File: src/rtl/rr_grant_gen_pkg.sv
// Shared definitions for the round-robin grant generator.
//   N_REQ   : requester count, fixed to the downstream 8-to-3 encoder width
//   IDX_W   : requester index width
//   state_t : arbiter FSM states
//   onehot  : index -> one-hot grant vector, bit 0 = MSB (encoder index 0)
package rr_arb_pkg;

  localparam int unsigned N_REQ = 8;
  localparam int unsigned IDX_W = 3;

  typedef enum logic {
    IDLE,
    BUSY
  } state_t;

  function automatic logic [0:N_REQ-1] onehot(input logic [IDX_W-1:0] idx);
    logic [0:N_REQ-1] v;
    v      = '0;
    v[idx] = 1'b1;
    return v;
  endfunction

endpackage

File: src/rtl/rr_grant_gen_if.sv
// Request/grant bundle between the requesters and the arbiter.
//   en      : arbiter enable
//   req     : request lines, req[i] -> encoder index i
//   done    : holder releases its grant
//   gnt     : registered one-hot grant (zero = no grant)
//   busy    : grant held
//   timeout : forced-release pulse
// master drives the requests, slave (the arbiter) drives the grant side.
interface rr_grant_gen_if;
  import rr_arb_pkg::*;

  logic             en;
  logic [0:N_REQ-1] req;
  logic             done;
  logic [0:N_REQ-1] gnt;
  logic             busy;
  logic             timeout;

  modport master (output en, req, done, input gnt, busy, timeout);
  modport slave  (input en, req, done, output gnt, busy, timeout);

endinterface

File: src/rtl/rr_grant_gen_pick.sv
// Combinational rotated-priority selector.
//   req      : request lines
//   ptr      : index with highest priority this cycle
//   pick_idx : first requesting index scanning ptr, ptr+1, ... (mod 8)
//   pick_vld : at least one request present
module rr_pick
  import rr_arb_pkg::*;
(
  input  logic [0:N_REQ-1] req,
  input  logic [IDX_W-1:0] ptr,
  output logic [IDX_W-1:0] pick_idx,
  output logic             pick_vld
);

  always_comb begin
    pick_idx = '0;
    pick_vld = 1'b0;
    for (int unsigned k = 0; k < N_REQ; k++) begin
      // IDX_W-bit add wraps naturally at N_REQ
      if (!pick_vld && req[ptr + IDX_W'(k)]) begin
        pick_vld = 1'b1;
        pick_idx = ptr + IDX_W'(k);
      end
    end
  end

endmodule

File: src/rtl/rr_grant_gen.sv
// Round-robin arbiter feeding the 8-to-3 encoder with a registered,
// strictly one-hot (or zero) grant vector.
//   clk   : clock, rising edge
//   rst_n : synchronous active-low reset
//   bus   : request/grant bundle (slave side)
// A release always passes through IDLE, so gnt is zero for at least one
// cycle between grants. MAX_HOLD bounds how long a grant can be held.
module rr_grant_gen
  import rr_arb_pkg::*;
#(
  parameter int unsigned MAX_HOLD = 16,
  parameter int unsigned HOLD_W   = 5
)(
  input logic          clk,
  input logic          rst_n,
  rr_grant_gen_if.slave bus
);

  state_t           state_q, state_d;
  logic [0:N_REQ-1] gnt_q,   gnt_d;
  logic [IDX_W-1:0] gidx_q,  gidx_d;
  logic [IDX_W-1:0] ptr_q,   ptr_d;
  logic [HOLD_W-1:0] hold_q, hold_d;
  logic             to_q,    to_d;

  logic [IDX_W-1:0] pick_idx;
  logic             pick_vld;

  rr_pick u_pick (
    .req      (bus.req),
    .ptr      (ptr_q),
    .pick_idx (pick_idx),
    .pick_vld (pick_vld)
  );

  always_comb begin
    state_d = state_q;
    gnt_d   = gnt_q;
    gidx_d  = gidx_q;
    ptr_d   = ptr_q;
    hold_d  = hold_q;
    to_d    = 1'b0;
    case (state_q)
      IDLE: begin
        if (bus.en && pick_vld) begin
          state_d = BUSY;
          gnt_d   = onehot(pick_idx);
          gidx_d  = pick_idx;
          hold_d  = HOLD_W'(1);
        end
      end
      BUSY: begin
        if (!bus.en) begin
          // abort: pointer left alone so the same requester wins again
          state_d = IDLE;
          gnt_d   = '0;
        end else if (bus.done || !bus.req[gidx_q]) begin
          state_d = IDLE;
          gnt_d   = '0;
          ptr_d   = gidx_q + IDX_W'(1);
        end else if (hold_q == HOLD_W'(MAX_HOLD)) begin
          state_d = IDLE;
          gnt_d   = '0;
          ptr_d   = gidx_q + IDX_W'(1);
          to_d    = 1'b1;
        end else if (hold_q != '1) begin
          hold_d = hold_q + HOLD_W'(1);
        end
      end
      default: begin
        state_d = IDLE;
        gnt_d   = '0;
      end
    endcase
  end

  always_ff @(posedge clk) begin
    if (!rst_n) begin
      state_q <= IDLE;
      gnt_q   <= '0;
      gidx_q  <= '0;
      ptr_q   <= '0;
      hold_q  <= '0;
      to_q    <= 1'b0;
    end else begin
      state_q <= state_d;
      gnt_q   <= gnt_d;
      gidx_q  <= gidx_d;
      ptr_q   <= ptr_d;
      hold_q  <= hold_d;
      to_q    <= to_d;
    end
  end

  assign bus.gnt     = gnt_q;
  assign bus.busy    = |gnt_q;
  assign bus.timeout = to_q;

endmodule

File: src/flat_wrapper.sv
// flat-port wrapper written by rule: the top's interface ports become plain ports
module rr_grant_gen_flat import rr_arb_pkg::*;
#(
  parameter int unsigned MAX_HOLD = 16,
  parameter int unsigned HOLD_W   = 5
)
  (clk, rst_n, bus_en, bus_req, bus_done, bus_gnt, bus_busy, bus_timeout);
  rr_grant_gen_if bus_i ();
  input logic clk;
  input logic rst_n;
  input wire logic [$bits(bus_i.en)-1:0] bus_en;
  input wire logic [$bits(bus_i.req)-1:0] bus_req;
  input wire logic [$bits(bus_i.done)-1:0] bus_done;
  output wire logic [$bits(bus_i.gnt)-1:0] bus_gnt;
  output wire logic [$bits(bus_i.busy)-1:0] bus_busy;
  output wire logic [$bits(bus_i.timeout)-1:0] bus_timeout;
  assign bus_i.en = bus_en;
  assign bus_i.req = bus_req;
  assign bus_i.done = bus_done;
  assign bus_gnt = bus_i.gnt;
  assign bus_busy = bus_i.busy;
  assign bus_timeout = bus_i.timeout;
  rr_grant_gen #(.MAX_HOLD(MAX_HOLD), .HOLD_W(HOLD_W)) u_core (.clk(clk), .rst_n(rst_n), .bus(bus_i));
endmodule
File: config.mk
export PLATFORM = asap7
export DESIGN_NAME = rr_grant_gen_flat
export DESIGN_NICKNAME = d
export VERILOG_FILES = /design/src/rtl/rr_grant_gen_pkg.sv /design/src/rtl/rr_grant_gen_if.sv /design/src/rtl/rr_grant_gen_pick.sv /design/src/rtl/rr_grant_gen.sv /design/src/flat_wrapper.sv
export SDC_FILE = /design/constraint.sdc
export NUM_CORES = 1
export LEC_CHECK = 0
export BUFFER_PORTS_ARGS = -buffer_cell BUFx2_ASAP7_75t_R
export CAP_MARGIN = 20
export CORE_MARGIN = 1.2
export CORE_UTILIZATION = 30
export CORNER = WC
export DETAILED_ROUTE_END_ITERATION = 8
export PLACE_DENSITY = 0.57
export SKIP_CTS_REPAIR_TIMING = 1
export SKIP_LAST_GASP = 1
export SLEW_MARGIN = 30
export SYNTH_ARGS = -nofsm -noshare
export SYNTH_HDL_FRONTEND = slang
export SYNTH_HIERARCHICAL = 1
export SYNTH_MINIMUM_KEEP_SIZE = 0
export SYNTH_SLANG_ARGS = --single-unit
export TNS_END_PERCENT = 5
File: constraint.sdc
# times in ps, capacitances in fF
create_clock -name clk -period 910 [get_ports clk]
set_input_delay 136.5 -clock clk [delete_from_list [all_inputs] [get_ports clk]]
set_output_delay 136.5 -clock clk [all_outputs]
set_load 2 [all_outputs]
======== Word-level counts from Yosys, hierarchy flattened ========
Cells that the tools add are included.
word-level totals
  bits in writable memories ............... 0
  memories kept ........................... 0
  latch bits .............................. 0
  ROM bits ................................ 0
  bits of input ports ..................... 12
  output and inout port bits .............. 10
  bits in registers ....................... 21
  word-level logic and storage cells ...... 136
operators by class
  muxes and demuxes ....................... 64
  bitwise operators ....................... 13
  add/sub/neg operators ................... 9
  div/mod/pow operators ................... 0
  equality and inequality tests ........... 8
  reduce and logical (&&, ||, !) cells .... 25
  magnitude comparators ................... 11
  shift-type cells ........................ 0
  $mul .................................... 0
operator list
  kind                                                        number
  greater-or-equal comparator 4 bit, second input constant    10
  inverter 3 -> 4 bit                                         10
  2-to-1 mux 1 bit                                            32
  2-to-1 mux 8 bit                                            4
  2-to-1 mux 3 bit                                            10
  binary-select mux 1 bit (select 3 bit)                      9
  2-to-1 mux 5 bit                                            5
  case mux 8 bit (2 select lines)                             1
  adder 3 bit, second input constant                          4
  case mux 5 bit (2 select lines)                             1
  logical AND 1 bit                                           9
  logical NOT 1 bit                                           8
  inequality test 2 bit, second input constant                4
  OR reduction 8 bit                                          1
  adder 3 x 1 -> 3 bit, second input constant                 2
  adder 3 x 2 -> 3 bit, second input constant                 2
  adder 5 x 1 -> 5 bit, second input constant                 1
  equality test 5 bit, second input constant                  1
  inequality test 5 bit, second input constant                1
  AND reduction 5 bit                                         1
  less-than comparator 4 x 1 -> 1 bit, second input constant  1
  inequality test 4 bit, second input constant                1
  AND reduction 2 bit                                         2
  OR reduction 4 bit                                          1
  7 further kinds                                             9

======== Logic depth before layout (Yosys ltp) ========
Gate-level depths: netlist of run 1.
  word-level depth ........................ 33
  depth in mapped cells ................... 16
  depth with buffers taken out ............ 13

======== Modules after synthesis ========
The synthesis of run 1 kept the hierarchy.
modules (own cells, without submodules)
  module        cells each  area each (um2)  times used  sequential area each (um2)
  rr_grant_gen  159         18.648           1           6.124
  rr_pick       115         11.649           1           0.000

======== Worst setup path after synthesis of run 1 ========
OpenSTA, ideal clock, no wires.
  path type ............................... register to register
  start point ............................. register u_core.ptr_q[1]
  end point ............................... register u_core.hold_q[4]
  buffers on the path ..................... 3
  cell stages (with the launch flop) ...... 16
  period minus slack after synthesis ...... 680.7 ps
  required time ........................... 882.4 ps
  setup time .............................. 27.6 ps
  arrival ................................. 653.1 ps
  setup slack ............................. 229.3 ps
  cell sequence ........................... DFFHQNx1 INVx1 BUFx6f INVx1 AOI21x1 AO21x1 OA21x2 AND4x2 AND4x1 INVx1 INVx1 OR3x1 BUFx2 AND5x1 AO32x1 BUFx2
on the way
  cells in the longest elaborated chain, start to end .. 29
  elaborated cells on any way between the ends .. 64
  classes of those cells .................. add/sub: 7; eq/ne: 1; mux: 32; bitwise: 8; reduce/logical: 16
RTL lines
  item                                                                           RTL line                 source
  start, declared                                                                rr_grant_gen.sv:22       logic [IDX_W-1:0] ptr_q, ptr_d;
  start signal, assigned                                                         rr_grant_gen.sv:89       ptr_q <= ptr_d;
  parallel branches: the longest is 25 deep, another holds adder 3 x 1 -> 3 bit  n/a
  2-to-1 mux 1 bit (*)                                                           rr_grant_gen_pick.sv:20  if (!pick_vld && req[ptr + IDX_W'(k)]) begin
  named net u_core.pick_vld                                                      rr_grant_gen.sv:27       logic pick_vld;
  logical AND 1 bit (*)                                                          rr_grant_gen.sv:45       if (bus.en && pick_vld) begin
  inequality test 2 x 1 -> 1 bit (no line) (*)                                   n/a
  AND reduction 5 bit (no line) (*)                                              n/a
  end signal, assigned                                                           rr_grant_gen.sv:90       hold_q <= hold_d;
  end, declared                                                                  rr_grant_gen.sv:23       logic [HOLD_W-1:0] hold_q, hold_d;
Mark *: on every way through the listed nets, which the timed path passes. The select of a mux whose other input is x is not followed.
A chain may end at the register's enable or synchronous reset.

======== Worst setup path after layout of run 1 ========
  start point ............................. register u_core.ptr_q[1]
  end point ............................... register u_core.gnt_q, in the netlist u_core/bus.gnt[1]
on the way
  elaborated cells on any way between the ends .. 80
  classes of those cells .................. add/sub: 7; order compare: 2; eq/ne: 1; mux: 44; bitwise: 9; reduce/logical: 17
RTL lines
  item                                                                           RTL line                 source
  parallel branches: the longest is 25 deep, another holds adder 3 x 1 -> 3 bit  n/a
  2-to-1 mux 1 bit (*)                                                           rr_grant_gen_pick.sv:20
  named net u_core.pick_vld                                                      rr_grant_gen.sv:27
  logical AND 1 bit (*)                                                          rr_grant_gen.sv:45
  inequality test 2 x 1 -> 1 bit (no line) (*)                                   n/a
  AND reduction 2 bit (no line) (*)                                              n/a
  end signal, assigned                                                           rr_grant_gen.sv:87       gnt_q <= gnt_d;
  end, declared                                                                  rr_grant_gen.sv:20       logic [0:N_REQ-1] gnt_q, gnt_d;
Marked as above.

==> reports/summary.txt, run 1 <==
Post-synthesis to final-layout area growth -> 7.60%
Cell Rows -> 36
CTS tree -> done
# H-tree levels -> 1
Slowest CP cell -> INVx1
Total Power -> 0.0669 mW
Routed Antenna Nets -> 0
Count of unique library cells instantiated by Yosys -> 36
M3 WL -> 281 um
# nets final -> 294
Sequential area share after synthesis -> 20.2%
Biggest area consumer among synthesized cells -> DFFHQNx1
Critical path's largest stage delay -> 98 ps
Largest net degree at the start of global routing -> 24
Vias in the first global route -> 2143
Status -> completed
Leak -> 403 nW
First-pass GRT wire length -> 966 um
Worst vdd ir -> 0.872 mV
Max cap viols -> 0
Residual DRC count -> 0
Port Buf Inserts -> 21
Synthesized area -> 30.3 um^2
CTS Buffer Depth -> 2
Worst slew margin -> 40.5%
Clk pin slew, worst setup/hold paths -> 57 ps
Die Span Y -> 12.4 um
CP Data Required Time -> 962 ps
Yosys reg bits -> 21
Fin crit share -> 85.1%
Asr flop ratio synth -> 0%
Area share of the largest cell type after synthesis -> 20.2%
Setup TNS -> 0 ps
Startpoint types -> flip-flop
Syn Nets -> 286
Unrepaired setup endpoints after global routing -> false
Min-Delay Path Class -> flip-flop to flip-flop
Top-Level Pins -> 22
Die Span X -> 12.4 um
R2R Setup Slk -> 136 ps
Clk_skew -> 6.36 ps
Filler cell count -> 492
Worst-margin pin slew -> 190 ps
# setup viols final -> 0
Pwr Density -> 2050 nW/um^2
Wire length on M4 -> 39 um
CP Max Fanout -> 16
Yosys warns -> 34
Fmax -> 1290 MHz
RePlAce Congestion -> 0.543
Post-synth top flop -> DFFHQNx1
WL M2 -> 243 um
# diodes -> 0
CP arrival -> 826 ps
First-pass DRT Iterations -> 3
Starting density of the core -> 31.2%
Vias -> 2277
Total track usage -> 4.68%
# clock sinks -> 21
Core area -> 97.1 um^2
Synth top area cells -> DFFHQNx1, OA211x2, OAI21x1, INVx1, AND2x2
Crit path kind -> flip-flop to flip-flop
DP Wirelength -> 472 um
Final Hold Viols -> 0
CTS root buffer -> BUFx2
Critical path capture point type -> flip-flop
Slew Viols, Final -> 0
Total CTS buffers -> 3
DRT iter0 DRCs -> 63
Fraction of layout cells with a size suffix above 1 -> 37.4%
Layout Utilization -> 33.6%
DRT Wirelength -> 578 um
Full die area -> 155 um^2
Clk Latency, worst-skew pair -> 71 ps
GR Overflow Total -> 0
Cell breakdown of the critical path -> INVx1 > BUFx6f > NAND2x1 > OA211x2 > OR3x1 > OA21x2 > AND4x2 > AND4x1 > INVx1 > AND3x1 > NAND2x1 > OR3x1 > OAI21x1 > AND2x2
WL/cell -> 1.64 um
Min Clock Period, post-route -> 774 ps
Via density -> 6.45
Syn_area_per_cell -> 0.111 um^2
Post-Syn Instances -> 274
==> cell families after synthesis <==
logic type | after synthesis | share of synthesized area [%]
compound gates | 87 | 33.4
xor+xnor | 8 | 4.23
buf+inv | 63 | 12.9
flops | 21 | 20.2
simple gates | 95 | 29.2
==> worst paths after layout <==
path / cells past startpoint / endpoint / startpoint
worst max-delay path: 14 / u_core/bus.gnt[1] / u_core/ptr_q[1]
worst min-delay path: 2 / u_core/hold_q[4] / u_core/hold_q[4]
worst max register to register: 14 / u_core/bus.gnt[1] / u_core/ptr_q[1]
worst min register to register: 2 / u_core/hold_q[4] / u_core/hold_q[4]
==> registers in the layout, summed over array words and instances, names as in the netlist <==
name and count:
u_core/bus.gnt 8, u_core/hold_q 5, u_core/gidx_q 3, u_core/ptr_q 3
u_core/bus.timeout 1, u_core/state_q 1
==> routing by layer <==
metal / global-route usage [%] / up-vias / part of all wire, %
M1: - / 970 / -
M7: 0 / - / 0
M5: 0.757 / 0 / 2.1
M3: 9.50 / 88 / 49
M6: 0 / 0 / 0
M2: 10.9 / 1208 / 42
M4: 1.39 / 11 / 6.7
==> cell usage after synthesis (2+ instances only) <==
master    instances
AND2x2           19
AND3x1            4
AND4x1           10
AND5x1            5
AO21x1           12
AO21x2            3
AO221x1           2
AO32x1            3
AOI211x1          4
AOI21x1           5
BUFx2            12
BUFx3             2
BUFx6f            6
DFFHQNx1         21
INVx1            41
NAND2x1          18
NOR2x1           11
OA211x2          23
OA21x2           14
OAI21x1          16
OR2x2             3
OR3x1            16
OR4x1             5
XNOR2x2           5
XOR2x2            3
==> worst max-delay path, delay by kind of cell, from the launching register on <==
family	cells	cell delay (ps)
buffers and inverters	3	184
AOI/OAI and AO/OA	3	107
DFF	1	95
and+or+nand+nor	8	366
==> power breakdown <==
part	internal [mW]	total (mW)	switching [mW]
registers	0.0229	0.0246	0.00157
logic	0.0135	0.0293	0.0155
clock network	0.00628	0.0130	0.00674
==> cell usage in the layout, fill, tap and decap left out <==
| cell type | netlist | routed |
|---|---|---|
| INVx1 | 41 | 41 |
| BUFx2 | 12 | 26 |
| OA211x2 | 23 | 23 |
| DFFHQNx1 | 21 | 21 |
| AND2x2 | 19 | 19 |
| NAND2x1 | 18 | 18 |
| OR3x1 | 16 | 16 |
| OAI21x1 | 16 | 16 |
| OA21x2 | 14 | 14 |
| AO21x1 | 12 | 12 |
| NOR2x1 | 11 | 11 |
| AND4x1 | 10 | 10 |
| AND5x1 | 5 | 5 |
| OR4x1 | 5 | 5 |
| AOI21x1 | 5 | 5 |
| XNOR2x2 | 5 | 5 |
| AOI211x1 | 4 | 4 |
| AND3x1 | 4 | 4 |
| OR2x2 | 3 | 3 |
| AO32x1 | 3 | 3 |
| AO21x2 | 3 | 3 |
| XOR2x2 | 3 | 3 |
| AO221x1 | 2 | 2 |
| BUFx10 | 0 | 1 |
| AND2x4 | 1 | 1 |
| NAND3x1 | 1 | 1 |
| AND3x2 | 1 | 1 |
| AO211x2 | 1 | 1 |
| OA31x2 | 1 | 1 |
| OAI22x1 | 1 | 1 |
| INVx3 | 1 | 1 |
| AND4x2 | 1 | 1 |
| AO22x1 | 1 | 1 |
| OA22x2 | 1 | 1 |
| BUFx6f | 6 | 1 |
==> final cells by class <==
type                    count  area, um^2  share of cell area (%)
multi-input cells         190        20.3                    62.2
flip-flops and latches     21        6.12                    18.8
well taps                  72        2.10                    6.44
inverters                  42        1.87                    5.72
repair buffers             24        1.82                    5.59
clock buffers               4       0.423                    1.30
==> metrics by stage <==
step,setup WS [ps],instances,hold WS [ps],area [um^2]
final,136,353,105,32.6
after global routing,110,353,108,32.6
after CTS,139,353,106,32.6
after global placement,151,349,104,32.2
after floorplan,229,274,103,30.3
after detailed placement,147,349,107,32.2
Power figures use the tool's default switching activity.
==> inputs of run 2 (changes only) <==
==> constraint.sdc (replaced) <==
# times in ps, capacitances in fF
create_clock -name clk -period 895 [get_ports clk]
set_input_delay 134.25 -clock clk [delete_from_list [all_inputs] [get_ports clk]]
set_output_delay 134.25 -clock clk [all_outputs]
set_load 2 [all_outputs]
==> run 2 against run 1 <==
Critical path depth did not move. Flip-flop and latch count did not move. Combinational power barely moved. Utilization fell by 0.090 points. Sequential power rose by 2%. Count of clock-buffer cells in the layout did not move. Global-route usage barely moved. Final cell count fell by 0.28%. Worst hold slack improved by 0.74 ps. Worst setup slack got worse by 36 ps. Largest power group unchanged.
==> reports/summary.txt, run 2 (same netlist as run 1, synthesis figures left out) <==
Status -> completed
Leak -> 400 nW
Min Clock Period, post-route -> 795 ps
Residual DRC count -> 0
Pwr Density -> 2090 nW/um^2
Slew Viols, Final -> 0
# clock sinks -> 21
First-pass DRT Iterations -> 3
Unrepaired setup endpoints after global routing -> false
Final std cells w/o fill -> 352
Fin crit share -> 88.9%
M3 WL -> 292 um
Die Span Y -> 12.4 um
Total CTS buffers -> 3
Commonest cells after routing, fill and taps aside -> INVx1, BUFx2, OA211x2, DFFHQNx1, AND2x2
Post-synthesis to final-layout area growth -> 7.32%
Setup TNS -> 0 ps
# H-tree levels -> 1
Post-Place Setup Slack -> 111 ps
Critical path's largest stage delay -> 100 ps
CP Max Fanout -> 17
Crit path kind -> flip-flop to flip-flop
Fmax -> 1260 MHz
Worst slew margin -> 39.1%
DRT Wirelength -> 589 um
Min-Delay Path Class -> flip-flop to flip-flop
DP Area -> 32.1 um^2
RePlAce Congestion -> 0.576
DRT iter0 DRCs -> 45
# setup viols final -> 0
Max cap viols -> 0
Slowest CP cell -> INVx1
Critical path capture point type -> flip-flop
CP Data Required Time -> 948 ps
DP Wirelength -> 462 um
Top-Level Pins -> 22
Wire length on M4 -> 39 um
Port Buf Inserts -> 21
Worst-margin pin slew -> 195 ps
Total track usage -> 4.66%
Clk Latency, worst-skew pair -> 72 ps
CTS tree -> done
# diodes -> 0
CTS root buffer -> BUFx2
Number of flip-flops in the largest register -> 8
Hold_ws -> 106 ps
First-pass GRT wire length -> 967 um
Vias -> 2367
Cell breakdown of the critical path -> INVx1 > BUFx5 > NAND2x1 > OA211x2 > OR3x1 > OA21x2 > AND4x2 > AND4x1 > INVx1 > AND3x1 > NAND2x1 > OR3x1 > OAI21x1 > AND2x2
Post-placement cell count -> 348
GR Overflow Total -> 0
Final setup margin -> 99.6 ps
Via density -> 6.72
CP arrival -> 849 ps
Final Hold Viols -> 0
# nets final -> 293
Clk pin slew, worst setup/hold paths -> 58 ps
WL M2 -> 245 um
Cell Rows -> 36
Clk_skew -> 7.23 ps
WL/cell -> 1.67 um
Worst vdd ir -> 0.697 mV
Fraction of layout cells with a size suffix above 1 -> 37.5%
Total Power -> 0.0679 mW
Starting density of the core -> 31.2%
Full die area -> 155 um^2
Layout Utilization -> 33.5%
Routed Antenna Nets -> 0
CTS Buffer Depth -> 2
Core area -> 97.1 um^2
Filler cell count -> 506
Die Span X -> 12.4 um
Largest net degree at the start of global routing -> 24
Final Cell Area -> 32.5 um^2
Commonest non-fill, non-tap cell in the layout -> INVx1
Startpoint types -> flip-flop
Vias in the first global route -> 2170
-- run 2: power by group --
group	leakage, nW	internal, mW	switching (mW)
Combinational	339	0.0136	0.0156
Sequential	54.6	0.0233	0.00168
Clock	7.07	0.00638	0.00684
Total	400	0.0433	0.0241
-- run 2: area by class of cell --
class	instances	area [um^2]	share of cell area, %
multi-input combinational	190	20.3	62.3
sequential	21	6.12	18.8
tap	72	2.10	6.46
inverter	42	1.88	5.78
timing repair buffer	23	1.72	5.29
clock buffer	4	0.423	1.30
-- run 2: worst max-delay path: cells and delay by family, from the launching register on --
| family | cells | cell delay, ps |
|---|---|---|
| compound gates | 3 | 107 |
| buf+inv | 3 | 205 |
| simple gates | 8 | 366 |
| flops | 1 | 95 |
-- run 2: worst paths after layout --
kind	slack (ps)	cells past startpoint	from	to
max	100	14	u_core/ptr_q[1]	u_core/bus.gnt[1]
min	106	2	u_core/bus.gnt[6]	u_core/bus.gnt[6]
max reg2reg	100	14	u_core/ptr_q[1]	u_core/bus.gnt[1]
min reg2reg	106	2	u_core/bus.gnt[6]	u_core/bus.gnt[6]
-- run 2: layer usage --
metal	vias up	share of wire [%]	GRT usage (%)
M7	-	0	0
M6	0	0	0
M4	14	6.6	1.31
M5	0	2.0	0.865
M3	92	50	9.56
M2	1293	42	10.7
M1	968	-	-
==> inputs of run 3 (changes only) <==
==> constraint.sdc (replaced) <==
# times in ps, capacitances in fF
create_clock -name clk -period 790 [get_ports clk]
set_input_delay 118.5 -clock clk [delete_from_list [all_inputs] [get_ports clk]]
set_output_delay 118.5 -clock clk [all_outputs]
set_load 2 [all_outputs]
==> run 3 against run 2 <==
Critical path type unchanged. Via count rose by 0.46%. Clock skew fell by 0.64 ps. Largest cell class unchanged. Highest routed layer unchanged. Combinational power rose by 14%. Power rose by 14%.
==> reports/summary.txt, run 3 (same netlist as run 1, synthesis figures left out) <==
Fmax -> 1360 MHz
# clock sinks -> 21
Number of flip-flops in the largest register -> 8
Crit path kind -> flip-flop to flip-flop
CP arrival -> 786 ps
Total CTS buffers -> 3
CTS root buffer -> BUFx2
DP Wirelength -> 472 um
Startpoint types -> flip-flop
DRT Wirelength -> 589 um
Leak -> 404 nW
Full die area -> 155 um^2
Starting density of the core -> 31.2%
R2R Path End -> u_core/bus.gnt[5]
RePlAce Congestion -> 0.551
Total Power -> 0.0771 mW
CTS Buffer Depth -> 2
CTS tree -> done
Post-synthesis to final-layout area growth -> 7.85%
# diodes -> 0
Final Hold Viols -> 0
Min Clock Period, post-route -> 733 ps
Vias in the first global route -> 2135
Core area -> 97.1 um^2
Largest net degree at the start of global routing -> 26
CP Max Fanout -> 25
Fin crit share -> 92.8%
Residual DRC count -> 0
R2R Setup Slk -> 57 ps
GR Overflow Total -> 0
Clk Latency, worst-skew pair -> 72 ps
Hold Path End -> u_core/hold_q[4]
RR Startpoint -> u_core/ptr_q[1]
Fraction of layout cells with a size suffix above 1 -> 37.6%
Worst-margin pin slew -> 190 ps
Max cap viols -> 0
# setup viols final -> 0
DRT iter0 DRCs -> 46
CP Data Required Time -> 843 ps
Min-Delay Path Class -> flip-flop to flip-flop
Die Span X -> 12.4 um
Total track usage -> 4.64%
Setup TNS -> 0 ps
Routed Antenna Nets -> 0
Unrepaired setup endpoints after global routing -> false
Status -> completed
WL/cell -> 1.66 um
Via density -> 6.72
# nets final -> 295
Top-Level Pins -> 22
Clk_skew -> 6.59 ps
Hold_ws -> 105 ps
Pwr Density -> 2360 nW/um^2
First-pass GRT wire length -> 964 um
Slew Viols, Final -> 0
Die Span Y -> 12.4 um
Commonest cells after routing, fill and taps aside -> INVx1, BUFx2, OA211x2, DFFHQNx1, AND2x2
Vias -> 2378
Cell Rows -> 36
Worst slew margin -> 40.7%
Reg2Reg Depth -> 12
Worst vdd ir -> 0.781 mV
First-pass DRT Iterations -> 4
Cells on Worst Hold Path -> 2
Critical path capture point type -> flip-flop
Commonest non-fill, non-tap cell in the layout -> INVx1
Final Cell Area -> 32.7 um^2
# H-tree levels -> 1
Port Buf Inserts -> 21
Hold_sp -> u_core/hold_q[4]
DP Area -> 32.3 um^2
Clk pin slew, worst setup/hold paths -> 58 ps
run 3: cell types whose count changed in the layout (fill, tap and decap cells not counted), sizes merged:
cell,previous run,this run
BUF,27,29
run 3: worst max path at each step:
stage                    startpoint                end  slack (ps)  cells past startpoint
floorplan           u_core/ptr_q[1]   u_core/hold_q[4]         109                     15
global placement    u_core/ptr_q[1]  u_core/bus.gnt[5]          75                     12
detailed placement  u_core/ptr_q[1]  u_core/bus.gnt[5]          69                     12
CTS                 u_core/ptr_q[1]  u_core/bus.gnt[5]          62                     12
global route        u_core/ptr_q[1]  u_core/bus.gnt[2]          37                     14
finish              u_core/ptr_q[1]  u_core/bus.gnt[5]          57                     12
run 3: worst max-delay path, cell delays in order, from the launching register on:
cell      delay [ps]
DFFHQNx1          95
INVx1             63
BUFx6f            62
NAND2x1           22
OA211x2           54
AO21x1            53
OA21x2            53
AND5x1            40
OR4x1             59
OR4x1             82
INVx1             40
AND4x1            52
OA21x2            33
run 3: where the power goes:
group,switching [mW],internal [mW],leakage [nW],total [mW]
sequential,0.00190,0.0264,54.6,0.0284
combinational,0.0178,0.0155,342,0.0337
clock,0.00785,0.00723,7.07,0.0151
total,0.0276,0.0492,404,0.0771
run 3: layout make-up:
type | instances | area (um^2)
Clock buffer | 4 | 0.423
Fill cell | 497 | 64.4
Inverter | 42 | 1.87
Multi-Input combinational cell | 190 | 20.3
Sequential cell | 21 | 6.12
Tap cell | 72 | 2.10
Timing Repair Buffer | 25 | 1.90
run 3: routing by layer:
layer  routed length (um)  up-vias  global-route usage, %  share of wire, %
M1                      -      972                      -                 -
M2                    246     1274                   11.2                42
M3                    278      121                   9.12                47
M4                     48       11                   1.28               8.1
M5                     15        0                  0.865               2.5
M6                      0        0                      0                 0
M7                      0        -                      0                 0
run 3: through the flow:
step	util (%)	worst slack [ps]	cells
5_1_grt	33.6	37.2	354
2_1_floorplan	-	109	274
6_report	33.6	56.8	354
4_1_cts	33.6	61.7	354
3_3_place_gp	33.2	75.0	350
3_5_place_dp	33.2	68.6	350
